File: config.mk
export PLATFORM = ihp-sg13g2
export DESIGN_NAME = pipelined_prefix_adder_flat
export DESIGN_NICKNAME = d
export VERILOG_FILES = /design/src/rtl/prefix_adder_pkg.sv /design/src/rtl/pipelined_prefix_adder_if.sv /design/src/rtl/prefix_cell.sv /design/src/rtl/pipelined_prefix_adder.sv /design/src/flat_wrapper.sv
export SDC_FILE = /design/constraint.sdc
export NUM_CORES = 1
export LEC_CHECK = 0
export ABC_AREA = 1
export BUFFER_PORTS_ARGS = -buffer_cell sg13g2_buf_2
export CORE_ASPECT_RATIO = 0.75
export CORE_MARGIN = 18
export CORE_UTILIZATION = 57
export DETAILED_ROUTE_END_ITERATION = 16
export HOLD_SLACK_MARGIN = 0.06
export PLACE_DENSITY = 0.87
export SKIP_LAST_GASP = 1
export SYNTH_ARGS = -nofsm -noshare
export SYNTH_HDL_FRONTEND = slang
export SYNTH_SLANG_ARGS = --single-unit
File: constraint.sdc
create_clock -name clk -period 1 [get_ports clk]
set_input_delay 0.15 -clock clk [delete_from_list [all_inputs] [get_ports clk]]
set_output_delay 0.15 -clock clk [all_outputs]
set_load 0.005 [all_outputs]
File: src/rtl/prefix_adder_pkg.sv
// Shared types and elaboration helpers for the pipelined Kogge-Stone adder.
package prefix_adder_pkg;

   typedef enum logic {OP_ADD = 1'b0, OP_SUB = 1'b1} op_e;

   function automatic int clog2_pow2(input int n);
      int r;
      r = 0;
      for (int i = 0; i < 31; i++) begin
         if ((1 << i) < n) r = i + 1;
      end
      return r;
   endfunction

   function automatic bit params_ok(input int width, input int stages);
      return (width >= 4) && ((width & (width - 1)) == 0) &&
             (stages >= 1) && (stages <= clog2_pow2(width) + 1);
   endfunction

   // Index of the register bank placed after prefix level k (0 = none).
   // The last bank is excluded: it always sits after level l and holds the result.
   function automatic int bank_at(input int k, input int l, input int s);
      for (int i = 1; i < s; i++) begin
         if ((i * l) / s == k) return i;
      end
      return 0;
   endfunction

endpackage

File: src/rtl/pipelined_prefix_adder_if.sv
// Operand/result stream bundle for pipelined_prefix_adder.
interface pipelined_prefix_adder_if #(parameter int WIDTH = 16);
   import prefix_adder_pkg::*;

   logic             flush;
   logic             in_valid;
   logic             in_ready;
   logic [WIDTH-1:0] x;
   logic [WIDTH-1:0] y;
   logic             ci;
   op_e              op;
   logic             out_valid;
   logic             out_ready;
   logic [WIDTH-1:0] sum;
   logic             co;
   logic             ovf;

   modport slave (
      input  flush, in_valid, x, y, ci, op, out_ready,
      output in_ready, out_valid, sum, co, ovf
   );

   modport master (
      output flush, in_valid, x, y, ci, op, out_ready,
      input  in_ready, out_valid, sum, co, ovf
   );

endinterface

File: src/rtl/prefix_cell.sv
// Kogge-Stone group combine: (G,P) o (G',P') = (G | P&G', P&P').
module prefix_cell (
   input  logic g_hi,
   input  logic p_hi,
   input  logic g_lo,
   input  logic p_lo,
   output logic g,
   output logic p
);

   assign g = g_hi | (p_hi & g_lo);
   assign p = p_hi & p_lo;

endmodule

File: src/rtl/pipelined_prefix_adder.sv
// Pipelined Kogge-Stone add/sub with valid/ready stream, flush and global stall.
// Entry 0 of every G/P vector is the carry-in (bit -1); entry i+1 is operand bit i.
module pipelined_prefix_adder
   import prefix_adder_pkg::*;
#(
   parameter int WIDTH  = 16,
   parameter int STAGES = 2
) (
   input  logic                     clk,
   input  logic                     rst_n,
   pipelined_prefix_adder_if.slave  bus
);

   localparam int L = clog2_pow2(WIDTH);
   localparam int N = WIDTH + 1;

   if (!params_ok(WIDTH, STAGES)) begin : g_bad_params
      $fatal(1, "pipelined_prefix_adder: illegal WIDTH/STAGES");
   end

   logic [L:0][N-1:0]     g_c, p_c;
   logic [L:0][WIDTH-1:0] h_c;
   logic [L-1:0][N-1:0]     g_s, p_s;
   logic [L-1:0][WIDTH-1:0] h_s;

   logic              stall, en;
   logic [WIDTH-1:0]  yb;
   logic              cin;
   logic [STAGES:1]   vld_d, vld_q;
   logic [STAGES:0]   vld_pipe;
   logic [WIDTH-1:0]  sum_d, sum_q;
   logic              co_d, co_q, ovf_d, ovf_q;

   // Global enable: every bank holds together while the consumer stalls.
   assign stall = vld_q[STAGES] & ~bus.out_ready;
   assign en    = ~stall;

   assign yb     = (bus.op == OP_SUB) ? ~bus.y : bus.y;
   assign cin    = (bus.op == OP_SUB) ? 1'b1 : bus.ci;
   assign g_c[0] = {bus.x & yb, cin};
   assign p_c[0] = {bus.x | yb, 1'b0};
   assign h_c[0] = bus.x ^ yb;

   for (genvar k = 1; k <= L; k++) begin : g_lvl
      localparam int D = 1 << (k - 1);
      assign h_c[k] = h_s[k-1];
      for (genvar i = 0; i < N; i++) begin : g_bit
         if (i >= D) begin : g_cell
            prefix_cell u_cell (
               .g_hi (g_s[k-1][i]),
               .p_hi (p_s[k-1][i]),
               .g_lo (g_s[k-1][i-D]),
               .p_lo (p_s[k-1][i-D]),
               .g    (g_c[k][i]),
               .p    (p_c[k][i])
            );
         end else begin : g_pass
            assign g_c[k][i] = g_s[k-1][i];
            assign p_c[k][i] = p_s[k-1][i];
         end
      end
   end

   for (genvar k = 0; k < L; k++) begin : g_bank
      if (bank_at(k, L, STAGES) != 0) begin : g_reg
         logic [N-1:0]     g_q, p_q;
         logic [WIDTH-1:0] h_q;
         always_ff @(posedge clk or negedge rst_n) begin
            if (!rst_n) begin
               g_q <= '0;
               p_q <= '0;
               h_q <= '0;
            end else if (en) begin
               g_q <= g_c[k];
               p_q <= p_c[k];
               h_q <= h_c[k];
            end
         end
         assign g_s[k] = g_q;
         assign p_s[k] = p_q;
         assign h_s[k] = h_q;
      end else begin : g_wire
         assign g_s[k] = g_c[k];
         assign p_s[k] = p_c[k];
         assign h_s[k] = h_c[k];
      end
   end

   // After L levels entry i covers bits i-1..-1, except entry WIDTH which
   // still needs one more combine with the carry-in to form the carry-out.
   always_comb begin
      sum_d = h_c[L] ^ g_c[L][WIDTH-1:0];
      co_d  = g_c[L][WIDTH] | (p_c[L][WIDTH] & g_c[L][0]);
      ovf_d = co_d ^ g_c[L][WIDTH-1];
   end

   assign vld_pipe = {vld_q, bus.in_valid};

   // Flush beats stall; it also drops the beat offered in the same cycle.
   always_comb begin
      vld_d = vld_q;
      if (bus.flush) begin
         vld_d = '0;
      end else if (en) begin
         for (int s = 1; s <= STAGES; s++) vld_d[s] = vld_pipe[s-1];
      end
   end

   always_ff @(posedge clk or negedge rst_n) begin
      if (!rst_n) begin
         vld_q <= '0;
         sum_q <= '0;
         co_q  <= 1'b0;
         ovf_q <= 1'b0;
      end else begin
         vld_q <= vld_d;
         if (en) begin
            sum_q <= sum_d;
            co_q  <= co_d;
            ovf_q <= ovf_d;
         end
      end
   end

   assign bus.in_ready  = en;
   assign bus.out_valid = vld_q[STAGES];
   assign bus.sum       = sum_q;
   assign bus.co        = co_q;
   assign bus.ovf       = ovf_q;

endmodule
File: src/flat_wrapper.sv
// flat-port wrapper written by rule: the top's interface ports become plain ports
module pipelined_prefix_adder_flat import prefix_adder_pkg::*;
#(
   parameter int WIDTH  = 16,
   parameter int STAGES = 2
)
  (clk, rst_n, bus_flush, bus_in_valid, bus_x, bus_y, bus_ci, bus_op, bus_out_ready, bus_in_ready, bus_out_valid, bus_sum, bus_co, bus_ovf);
  pipelined_prefix_adder_if #(.WIDTH(WIDTH)) bus_i ();
  input  logic clk;
  input  logic rst_n;
  input wire logic [$bits(bus_i.flush)-1:0] bus_flush;
  input wire logic [$bits(bus_i.in_valid)-1:0] bus_in_valid;
  input wire logic [$bits(bus_i.x)-1:0] bus_x;
  input wire logic [$bits(bus_i.y)-1:0] bus_y;
  input wire logic [$bits(bus_i.ci)-1:0] bus_ci;
  input wire logic [$bits(bus_i.op)-1:0] bus_op;
  input wire logic [$bits(bus_i.out_ready)-1:0] bus_out_ready;
  output wire logic [$bits(bus_i.in_ready)-1:0] bus_in_ready;
  output wire logic [$bits(bus_i.out_valid)-1:0] bus_out_valid;
  output wire logic [$bits(bus_i.sum)-1:0] bus_sum;
  output wire logic [$bits(bus_i.co)-1:0] bus_co;
  output wire logic [$bits(bus_i.ovf)-1:0] bus_ovf;
  assign bus_i.flush = bus_flush;
  assign bus_i.in_valid = bus_in_valid;
  assign bus_i.x = bus_x;
  assign bus_i.y = bus_y;
  assign bus_i.ci = bus_ci;
  assign bus_i.op = bus_op;
  assign bus_i.out_ready = bus_out_ready;
  assign bus_in_ready = bus_i.in_ready;
  assign bus_out_valid = bus_i.out_valid;
  assign bus_sum = bus_i.sum;
  assign bus_co = bus_i.co;
  assign bus_ovf = bus_i.ovf;
  pipelined_prefix_adder #(.WIDTH(WIDTH), .STAGES(STAGES)) u_core (.clk(clk), .rst_n(rst_n), .bus(bus_i));
endmodule
* Yosys cells after proc, flatten, opt, wreduce, memory -nomap -nowiden
Index checks and enable logic that the tools add are counted.
Operators by class: equality and inequality tests 1, bitwise logic cells 155, muxes and demuxes 4
Operators with widths (count):
- 1-bit bitwise AND | 93
- 1-bit OR | 54
- 16-bit XOR | 2
- 16-bit bitwise AND | 1
- 16-bit two-way mux | 1
- 16-bit inverter | 1
- 16-bit OR | 1
- 2-bit two-way mux | 2
- 2-bit != test, second input constant | 1
- 1-bit inverter | 2
- 1-bit two-way mux | 1
- 1-bit XOR | 1
Storage, ports and cells: register bits after elaboration 66, word-level logic and storage cells 167, input port bits 39, output and inout port bits 20

* Longest topological paths before layout
Gate-level depths: netlist of the first run.
word-level depth 7, depth in mapped cells 10, mapped depth without buffers 10

* Hierarchy
Synthesis of the first run repeated with hierarchy kept, for this count alone.
Second synthesis, totals: cell total of the unflattened synthesis 625, area total of the unflattened synthesis 8984.9 um^2
By module, submodules not included:
- pipelined_prefix_adder | area an instance 6484.7 um^2, sequential area each 3380.2 um^2, cells each 360, times used 1
- prefix_cell | area an instance 47.2 um^2, sequential area each 0.0 um^2, cells each 5, times used 53

* Worst setup path after synthesis of the first run
OpenSTA, ideal clock, no wires.
path kind in2reg, from input port bus_op, to register u_core.g_bank[2].g_reg.g_q[8], buffers on the path 2, required time 0.870 ns, data arrival time 0.726 ns, library setup time 0.130 ns, slack 0.145 ns, stages on the path 8, cells stage by stage buf_16 -> buf_16 -> xnor2_1 -> nand2_2 -> nand2_2 -> o21ai_1 -> nand2b_1 -> o21ai_1
Between the ends: longest elaborated chain between the ends 6, elaborated cells between the ends (all ways) 10, classes of those cells mux (1); bitwise (9)
Ends and longest elaborated chain:
- start: declaration | RTL line flat_wrapper.sv:16 | input wire logic [$bits(bus_i.op)-1:0] bus_op;
- 16-bit two-way mux (*) | RTL line pipelined_prefix_adder.sv:38 | assign yb = (bus.op == OP_SUB) ? ~bus.y : bus.y;
- 16-bit OR or 16-bit bitwise AND (tied branches) | RTL line pipelined_prefix_adder.sv:41, pipelined_prefix_adder.sv:40
- 1-bit bitwise AND | RTL line prefix_cell.sv:11 | assign g = g_hi | (p_hi & g_lo);
- 1-bit OR | RTL line prefix_cell.sv:11
- 1-bit bitwise AND | RTL line prefix_cell.sv:11
- 1-bit OR (*) | RTL line prefix_cell.sv:11
- end signal: assignment | RTL line pipelined_prefix_adder.sv:74 | g_q <= g_c[k];
- end: declaration | RTL line pipelined_prefix_adder.sv:66 | logic [N-1:0] g_q, p_q;
Mark *: on every way between the ends. The rest lies on a longest branch, timed or not. A chain may end at the register's enable or synchronous reset.

* Final worst setup path of the first run
from register u_core.vld_q[2] (netlist bit), to output port bus_in_ready
Between the ends: longest elaborated chain between the ends 2
Ends and longest elaborated chain:
- start: declaration | RTL line pipelined_prefix_adder.sv:29 | logic [STAGES:1] vld_d, vld_q;
- start signal: assignment | RTL line pipelined_prefix_adder.sv:116 | vld_q <= vld_d;
- 1-bit bitwise AND | RTL line pipelined_prefix_adder.sv:35 | assign stall = vld_q[STAGES] & ~bus.out_ready;
- 1-bit inverter | RTL line pipelined_prefix_adder.sv:36 | assign en = ~stall;
- end: declaration | RTL line flat_wrapper.sv:18 | output wire logic [$bits(bus_i.in_ready)-1:0] bus_in_ready;
Every way passes these cells.

==> results.ini, run 1 <==
[status]
status=complete, but fails checks
violations=max-fanout violations

[worst_setup_path]
r2r_setup_slack_ps=30
critical_path.slowest_cell=dfrbpq_1
r2r_start=u_core.vld_q[2]
cp_top_family=buffers and inverters
crit_path_start_kind=flop
cpPeakStageDelay_ps=180
startpoint=u_core.vld_q[2]
critical_path.cell_chain=nor2b_2 -> inv_4 -> buf_8 -> buf_8
required_ps=850
setup.worst_path.end_class=primary output
cp_common_cell=buf_8
cp_max_fo=2
path_class=flop to primary output
cp.buffers_inverters=3
worstPathArrival_ps=830

[grt]
grt_pass1_wl_mm=21.3
antenna_found_initial=0
grt_overflow=0
grt_pass1_vias=3404
track_usage_pct=9.28
grt_max_degree=17

[pwr]
seq_power_share_pct=56.7
internal_power_mw=5.96
p_comb_share_pct=16.4
switchingPower_mw=1.65
p_clk_share_pct=26.9
power.density_mw_per_mm2=939
p_leak_nw=251
swShare_pct=21.6
peakVddDrop_uv=14000

[clocking]
cts.htree.levels=4
ctsRootBufferMaster=buf_4
tritoncts=built
clk_latency_ps=330
cts_buffer_depth=2
numCtsBuffers=17
clock_sinks=66
cts.clk_slew.worst_paths_ps=30

[timing]
setup_viol=0
hold_violations=0
relSlewSlack_pct=91.3
fmax_ghz=1.02
fin_skew_ps=3.53
fin_crit_sh_pct=98.5
rsz0062_at_grt=yes
tightest_slew_ps=219
drv_fanout=1
finalMaxSlewViolations=0
fin_crit_ps=985

[synthesis]
syn_area_per_cell_um2=15.0
syn_area_mm2=0.00648
synth.area.top_cells=dfrbpq_1 (50%), nand2_1 (11%), o21ai_1 (5.3%)
synth_fp_nets=472
synth.distinct_cells=29
ys_warn_count=1
synth_top_area_share_pct=49.9
seq_area_frac_synth_pct=49.9
yosys.area.top_type=dfrbpq_1
syn_inst=433
ys_seq_elements=66

[cells_and_area]
final_cell_mix=nand2_1 (93), buf_2 (67), dfrbpq_1 (66)
antennaDiodeCount=0
nNetsFinal=610
drive_gt1_share_pct=24.2
syn_to_final_growth_pct=25.0
fin_area_mm2=0.00811
finalCoreUtilization_pct=72.7
nFillCells=511
mostFrequentLayoutCell=nand2_1

[drt]
ant_nets=0
avgViaCountPerCell=5.75
drtPass1Iterations=4
drtIter0Drc=144
post-route-drc-count=0
vias=3350
routedWlPerCell_um=23.7
drt-total-wl_mm=13.8

[floorplanning]
dieHeight_um=128
dieArea_mm2=0.0204
rows=24
start_util_pct=58.2
taps=0
coreArea_mm2=0.0111
io_pins=59
die_w_um=159

[job]
cap_viol_max_count=0

[placed_design]
place_hpwl_mm=10.4
routabilityCongestion=0.527
port-buffer-count=58
placed_area_mm2=0.00740

[min_path]
hold_start=bus_x[0]
hold_class=input port to flop

## power by group through the flow
stage	combinational (mW)	clock [mW]	sequential [mW]
5_1_grt	1.39	2.18	4.36
6_report	1.25	2.05	4.32
3_3_place_gp	1.14	0	4.32
4_1_cts	1.22	2.08	4.31
3_5_place_dp	1.18	0	4.34
2_1_floorplan	0.669	0	4.31
## final cells by class
type                       instances  area [um2]  share of cell area [%]
timing repair buffer             133        1310                    16.1
clock inverter                    14        76.2                   0.940
sequential                        66        3230                    39.9
multi-input combinational        303        2820                    34.8
inverter                          50         281                    3.47
clock buffer                      17         392                    4.83
## cells by family (layout without fill, tap and decap cells)
| family | after synthesis | after routing | synth area share, % |
|---|---|---|---|
| AND/OR/NAND/NOR | 202 | 202 | 25.5 |
| AO/OA/AOI/OAI | 75 | 75 | 11.5 |
| flip-flops | 66 | 66 | 49.9 |
| buffers and inverters | 64 | 214 | 7.25 |
| XOR/XNOR | 25 | 25 | 5.60 |
| multiplexers | 1 | 1 | 0.280 |
## cells in the mapped netlist, drive strengths merged
cell type / number
nand2: 111
a21oi: 22
xnor2: 19
dfrbpq: 66
nor2b: 2
mux2: 1
and2: 2
o21ai: 38
a22oi: 4
nor3: 8
or2: 1
xor2: 6
a21o: 11
nand3: 18
nand3b: 1
inv: 50
nor2: 50
buf: 14
nand4: 1
nand2b: 8
## sequential cells by signal (all words and copies together) (netlist names)
signal / cells
u_core.g_bank.g_reg.g_q: 17
u_core.bus.ovf: 1
u_core.vld_q: 2
u_core.g_bank.g_reg.p_q: 13
u_core.g_bank.g_reg.h_q: 16
u_core.bus.sum: 16
u_core.bus.co: 1
## path summary, 6_finish.rpt
check	cells after the start	end
max	4	bus_in_ready
min	3	u_core.g_bank[2].g_reg.h_q[0]
max reg2reg	8	u_core.bus.sum[5]
min reg2reg	2	u_core.bus.sum[3]
max in group asynchronous	4	u_core.g_bank[2].g_reg.h_q[14]
min in group asynchronous	2	u_core.bus.sum[0]
## tightest hold or removal path: cells and delay by family
kind / cells / cell delay [ps]
AO/OA/AOI/OAI: 1 / 90
buffers and inverters: 1 / 60
AND/OR/NAND/NOR: 1 / 60
## metrics by stage
step / TNS, ps / setup WS [ps] / power [mW] / hold slack, ps / instances
finish: 0 / 15.1 / 7.61 / 96.1 / 583
global route: -363 / -48.3 / 7.92 / 95.3 / 583
CTS: -29.1 / -9.26 / 7.61 / 77.1 / 579
detailed placement: -1060 / -112 / 5.53 / 284 / 540
global placement: -228 / -56.7 / 5.47 / 272 / 540
floorplan: 0 / 145 / 4.98 / 203 / 433
## timing repair
item | 4_1_cts | 5_1_grt
endpoints found under the setup margin | 2 | 33
endpoints found under the hold margin | 3 | 0
setup buffers | 5 | 4
gates resized for setup | 8 | 15
hold buffers | 3 | 0
pin swaps | 0 | 3
## layer usage
layer | vias to the layer above | wire length (um) | track usage [%]
Metal1 | 1712 | - | -
Metal3 | 110 | 5910 | 14.3
Metal5 | - | 4 | 0
Metal2 | 1526 | 7270 | 24.3
Metal4 | 2 | 627 | 0
Note: power is estimated with default switching activity, not from simulation.
==> run 2: changes to the inputs <==
CORE_UTILIZATION = 35   (was 57)
PLACE_DENSITY = 0.59   (was 0.87)
==> run 2 against run 1 <==
Compared with the run above:
- the run still ends with max-fanout violations unresolved
- highest routed layer unchanged
- routed wire length is 0.31% lower
- die area grew 45%
- non-clock buffer count increased by 4
- fmax is 0.43% lower
- flip-flop and latch count unchanged
- total power rose by 19%
- largest cell class unchanged
- setup slack got worse by 4.2 ps
- critical path type unchanged
==> results.ini, run 2 (synthesized netlist as in run 1, its figures left out) <==
[status]
status=complete, but fails checks  ; unchanged
violations=max-fanout violations  ; unchanged

[timing]
final.setup.tns_ps=0  ; unchanged
rsz0062_at_grt=yes  ; unchanged
drv_fanout=1  ; unchanged
fmax_ghz=1.01  ; was 1.02 GHz
fin_skew_ps=14.2  ; was 3.53 ps
tightest_slew_ps=228  ; was 219 ps
fin_crit_ps=989  ; was 985 ps
hold_ws_ps=109  ; was 96.1 ps
finalMaxSlewViolations=0  ; unchanged
setup_viol=0  ; unchanged
fin_crit_sh_pct=98.9  ; was 98.5%
hold_violations=0  ; unchanged
relSlewSlack_pct=90.9  ; was 91.3%

[clocking]
cts.clk_slew.worst_paths_ps=30  ; about the same
cts.htree.levels=4  ; unchanged
cts_buffer_depth=2  ; unchanged
clk_latency_ps=310  ; was 330 ps
numCtsBuffers=17  ; unchanged
clock_sinks=66  ; unchanged
ctsRootBufferMaster=buf_8  ; was buf_4
tritoncts=built  ; unchanged

[job]
cap_viol_max_count=0  ; unchanged

[worst_setup_path]
required_ps=850  ; about the same
setup.worst_path.end_class=primary output  ; unchanged
path_class=flop to primary output  ; unchanged
r2r.worst_path.cells=8  ; unchanged
cp_max_fo=2  ; unchanged
worstPathArrival_ps=840  ; was 830 ps
crit_path_start_kind=flop  ; unchanged

[drt]
vias=3179  ; was 3,350
routedWlPerCell_um=23.4  ; was 23.7 um
wl_metal3_mm=6.58  ; was 5.91 mm
ant_nets=0  ; unchanged
post-route-drc-count=0  ; unchanged
metal4_length_um=146  ; was 627 um
drtPass1Iterations=4  ; unchanged
avgViaCountPerCell=5.42  ; was 5.75
drtIter0Drc=151  ; was 144
drt-total-wl_mm=13.8  ; about the same
wl_metal2_mm=7.02  ; was 7.27 mm

[pwr]
total_power_mw=9.03  ; was 7.61 mW
power.density_mw_per_mm2=1050  ; was 939 mW/mm2
peakVddDrop_uv=23300  ; was 14,000 uV
p_leak_nw=634  ; was 251 nW

[cells_and_area]
largest-register=u_core.g_bank.g_reg.g_q  ; unchanged
finalCoreUtilization_pct=48.7  ; was 72.7%
syn_to_final_growth_pct=33.2  ; was 25.0%
antennaDiodeCount=0  ; unchanged
fin_area_mm2=0.00864  ; was 0.00811 mm2
nNetsFinal=614  ; was 610
drive_gt1_share_pct=25.7  ; was 24.2%
largest_register_ffs=17  ; unchanged
mostFrequentLayoutCell=nand2_1  ; unchanged
final_cell_mix=nand2_1 (91), buf_2 (70), dfrbpq_1 (66)  ; was nand2_1 (93), buf_2 (67), dfrbpq_1 (66)

[floorplanning]
io_pins=59  ; unchanged
coreArea_mm2=0.0177  ; was 0.0111 mm2
start_util_pct=36.5  ; was 58.2%
dieArea_mm2=0.0297  ; was 0.0204 mm2
rows=30  ; was 24
taps=0  ; unchanged
die_w_um=193  ; was 159 um
dieHeight_um=154  ; was 128 um

[placed_design]
placed_area_mm2=0.00748  ; was 0.00740 mm2
place_hpwl_mm=10.8  ; was 10.4 mm
port-buffer-count=58  ; unchanged
routabilityCongestion=0.505  ; was 0.527

[grt]
track_usage_pct=6.52  ; was 9.28%
antenna_found_initial=0  ; unchanged
grt_pass1_vias=3489  ; was 3,404
grt_max_degree=17  ; unchanged
grt_overflow=0  ; unchanged
grt_pass1_wl_mm=21.6  ; was 21.3 mm

[min_path]
hold_class=input port to asynchronous set/reset pin  ; was input port to flop

[run 2: cell types whose count changed in the layout (fill, tap and decap cells not counted), sizes merged]
cell,previous run,this run
buf,147,152
dlygate4sd3,3,2
[run 2: stage by stage]
step	cells	setup WS [ps]
global route	587	-55.6
finish	587	10.9
detailed placement	547	-163
global placement	546	-51.1
CTS	583	0.179
floorplan	433	145
[run 2: what timing repair did]
| action | 4_1_cts | 5_1_grt |
|---|---|---|
| pin swaps | 0 | 6 |
| endpoints found under the setup margin | 45 | 44 |
| hold endpoints to repair | 2 | 0 |
| setup buffers | 3 | 4 |
| hold buffers | 2 | 0 |
| resized for setup | 13 | 29 |
[run 2: worst paths after layout]
path / start / slack [ps] / end
worst max-delay path: u_core.vld_q[2] / 10 / bus_in_ready
worst min-delay path: rst_n / 110 / u_core.bus.ovf
worst max register to register: u_core.vld_q[2] / 40 / u_core.g_bank[2].g_reg.p_q[4]
worst min register to register: u_core.g_bank[2].g_reg.p_q[8] / 290 / u_core.g_bank[2].g_reg.p_q[8]
max in group asynchronous: rst_n / 600 / u_core.g_bank[2].g_reg.p_q[4]
min in group clk: bus_x[1] / 120 / u_core.g_bank[2].g_reg.h_q[1]
[run 2: cell type report]
| cell class | instances | area, um2 |
|---|---|---|
| clock inverters | 14 | 76.2 |
| flip-flops and latches | 66 | 3230 |
| multi-input cells | 303 | 2820 |
| clock buffers | 17 | 749 |
| fillers | 1049 | 9100 |
| inverters | 50 | 281 |
| repair buffers | 137 | 1480 |
[run 2: critical path, cell delays in order, from the launching register on]
cell      delay (ps)
dfrbpq_1         180
nor2b_2          160
inv_4             50
buf_8             80
buf_8             70
[run 2: layer usage]
layer	global-route usage (%)	share of wire (%)	up-vias
Metal1	-	-	1724
Metal2	14.8	51	1400
Metal3	11.6	48	53
Metal4	0	1.1	2
Metal5	0	0.10	-
[run 2: power by group]
| group | switching (mW) | total [mW] | internal (mW) |
|---|---|---|---|
| Clock | 1.01 | 3.45 | 2.44 |
| Combinational | 0.672 | 1.27 | 0.599 |
| Sequential | 0.156 | 4.31 | 4.16 |
==> run 3: changes to the inputs <==
CTS_BUF_LIST = sg13g2_buf_8   (was unset)
REMOVE_ABC_BUFFERS = 1   (was unset)
==> run 3 against run 2 <==
Compared with the run above:
- the flow still finishes with violations (max-fanout violations)
- cell area fell by 6.0%
- routed wire length fell by 6.7%
- combinational power fell by 6%
- register-to-register slack improved by 30 ps
- clock skew fell by 9.0 ps
- setup slack improved by 29 ps
- non-clock buffer count fell by 1
- largest cell class unchanged
==> results.ini, run 3 (synthesized netlist as in run 1, its figures left out) <==
[cells_and_area]
nFillCells=1112  ; was 1,049
largest-register=u_core.g_bank.g_reg.g_q  ; unchanged
nNetsFinal=613  ; was 614
multi_input_area_mm2=0.00281  ; was 0.00282 mm2
seq_area_mm2=0.00323  ; unchanged
final_cell_mix=nand2_1 (94), buf_2 (69), dfrbpq_1 (66)  ; was nand2_1 (91), buf_2 (70), dfrbpq_1 (66)
antennaDiodeCount=0  ; unchanged
mostFrequentLayoutCell=nand2_1  ; unchanged
drive_gt1_share_pct=24.4  ; was 25.7%
syn_to_final_growth_pct=25.2  ; was 33.2%
largest_register_ffs=17  ; unchanged
finalCoreUtilization_pct=45.8  ; was 48.7%

[grt]
use_metal2_pct=13.9  ; was 14.8%
grt_overflow=0  ; unchanged
track_usage_pct=6.07  ; was 6.52%
antenna_found_initial=0  ; unchanged
grt_use_metal3_pct=10.7  ; was 11.6%
grt_pass1_vias=3455  ; was 3,489
global_route.usage.metal4_pct=0  ; unchanged
grt_max_degree=17  ; unchanged
grt_pass1_wl_mm=20.7  ; was 21.6 mm
busiest_layer=Metal2  ; unchanged

[pwr]
p_leak_nw=643  ; was 634 nW
power.density_mw_per_mm2=934  ; was 1050 mW/mm2
total_power_mw=7.58  ; was 9.03 mW
peakVddDrop_uv=10200  ; was 23,300 uV

[drt]
drtIter0Drc=99  ; was 151
drt-total-wl_mm=12.8  ; was 13.8 mm
routedWlPerCell_um=21.9  ; was 23.4 um
ant_nets=0  ; unchanged
vias=3185  ; was 3,179
avgViaCountPerCell=5.44  ; was 5.42
drtPass1Iterations=4  ; unchanged
post-route-drc-count=0  ; unchanged

[worst_setup_path]
path_depth=5  ; was 4
worstPathArrival_ps=810  ; was 840 ps
cp_top_family=buffers and inverters  ; unchanged
critical_path.cell_chain=nor2b_2 -> inv_2 -> buf_8 -> buf_8 -> buf_8  ; was nor2b_2 -> inv_4 -> buf_8 -> buf_8
r2r.worst_path.cells=8  ; unchanged
cpPeakStageDelay_ps=180  ; about the same
path_class=flop to primary output  ; unchanged
crit_path_start_kind=flop  ; unchanged
cp_max_fo=4  ; was 2
required_ps=850  ; about the same
setup.worst_path.end_class=primary output  ; unchanged
critical_path.slowest_cell=dfrbpq_1  ; unchanged
cp_common_cell=buf_8  ; unchanged
cp.buffers_inverters=4  ; was 3

[min_path]
whs_path_depth=3
hold_class=input port to flop  ; was input port to asynchronous set/reset pin

[placed_design]
place_hpwl_mm=10.2  ; was 10.8 mm
dp_slack_ps=-63.5  ; was -163 ps
port-buffer-count=58  ; unchanged
routabilityCongestion=0.484  ; was 0.505

[timing]
rsz0062_at_grt=yes  ; unchanged
hold_ws_ps=139  ; was 109 ps
fmax_ghz=1.04  ; was 1.01 GHz
setup_viol=0  ; unchanged
drv_fanout=1  ; unchanged
worst_slack_ps=39.7  ; was 10.9 ps
relSlewSlack_pct=90.7  ; was 90.9%
final.setup.tns_ps=0  ; unchanged
finalMaxSlewViolations=0  ; unchanged
fin_skew_ps=5.20  ; was 14.2 ps
fin_crit_sh_pct=96.0  ; was 98.9%
fin_crit_ps=960  ; was 989 ps
tightest_slew_ps=233  ; was 228 ps
hold_violations=0  ; unchanged

[clocking]
clk_latency_ps=230  ; was 310 ps
tritoncts=built  ; unchanged
cts_buffer_depth=2  ; unchanged
cts.clk_slew.worst_paths_ps=30  ; about the same
ctsRootBufferMaster=buf_8  ; unchanged
numCtsBuffers=17  ; unchanged
clock_sinks=66  ; unchanged
cts.htree.levels=4  ; unchanged

[floorplanning]
coreArea_mm2=0.0177  ; unchanged
dieArea_mm2=0.0297  ; unchanged
start_util_pct=36.5  ; unchanged
taps=0  ; unchanged
dieHeight_um=154  ; unchanged
rows=30  ; unchanged
die_w_um=193  ; unchanged
io_pins=59  ; unchanged

[status]
violations=max-fanout violations  ; unchanged
status=complete, but fails checks  ; unchanged

[job]
cap_viol_max_count=0  ; unchanged

-- run 3: routing by layer --
layer / wire length, um / vias to the layer above
Metal5: 0 / -
Metal4: 167 / 0
Metal3: 6230 / 38
Metal2: 6440 / 1427
Metal1: - / 1720
-- run 3: area by class of cell --
type,count,share of cell area (%)
clock inverters,14,0.939
inverters,50,3.42
clock buffers,17,4.94
flip-flops and latches,66,39.8
repair buffers,136,16.3
multi-input cells,303,34.6
-- run 3: final timing paths --
path	startpoint	end	slack [ps]
worst min-delay path	bus_in_valid	u_core.vld_q[1]	140
min in group asynchronous	rst_n	u_core.g_bank[2].g_reg.g_q[5]	280
worst max-delay path	u_core.vld_q[2]	bus_in_ready	40
worst max register to register	u_core.vld_q[2]	u_core.g_bank[2].g_reg.p_q[4]	70
worst min register to register	u_core.bus.sum[0]	u_core.bus.sum[0]	290
max in group asynchronous	rst_n	u_core.g_bank[2].g_reg.g_q[8]	510
-- run 3: stage by stage --
stage | cell area, um2 | instances
floorplan | 6290 | 419
global placement | 7470 | 547
detailed placement | 7470 | 547
CTS | 8030 | 582
global route | 8120 | 586
finish | 8120 | 586
-- run 3: timing repair --
| item | in CTS | in global routing |
|---|---|---|
| setup buffers | 3 | 4 |
| hold buffers | 1 | 0 |
| pin swaps | 0 | 1 |
| setup endpoints to repair | 1 | 39 |
| hold endpoints to repair | 1 | 0 |
| gates resized for setup | 4 | 15 |
-- run 3: worst register-to-register path: stages (launching register included) --
cell      delay [ps]
dfrbpq_1         170
nor2b_2          100
inv_2             40
buf_2             90
buf_8             90
nand2_2           90
nor2_2           120
nand2_2           60
o21ai_1           40
-- run 3: where the power goes --
group / switching [mW] / internal [mW] / total [mW]
clock network: 0.796 / 1.28 / 2.07
logic: 0.635 / 0.565 / 1.20
registers: 0.153 / 4.16 / 4.31
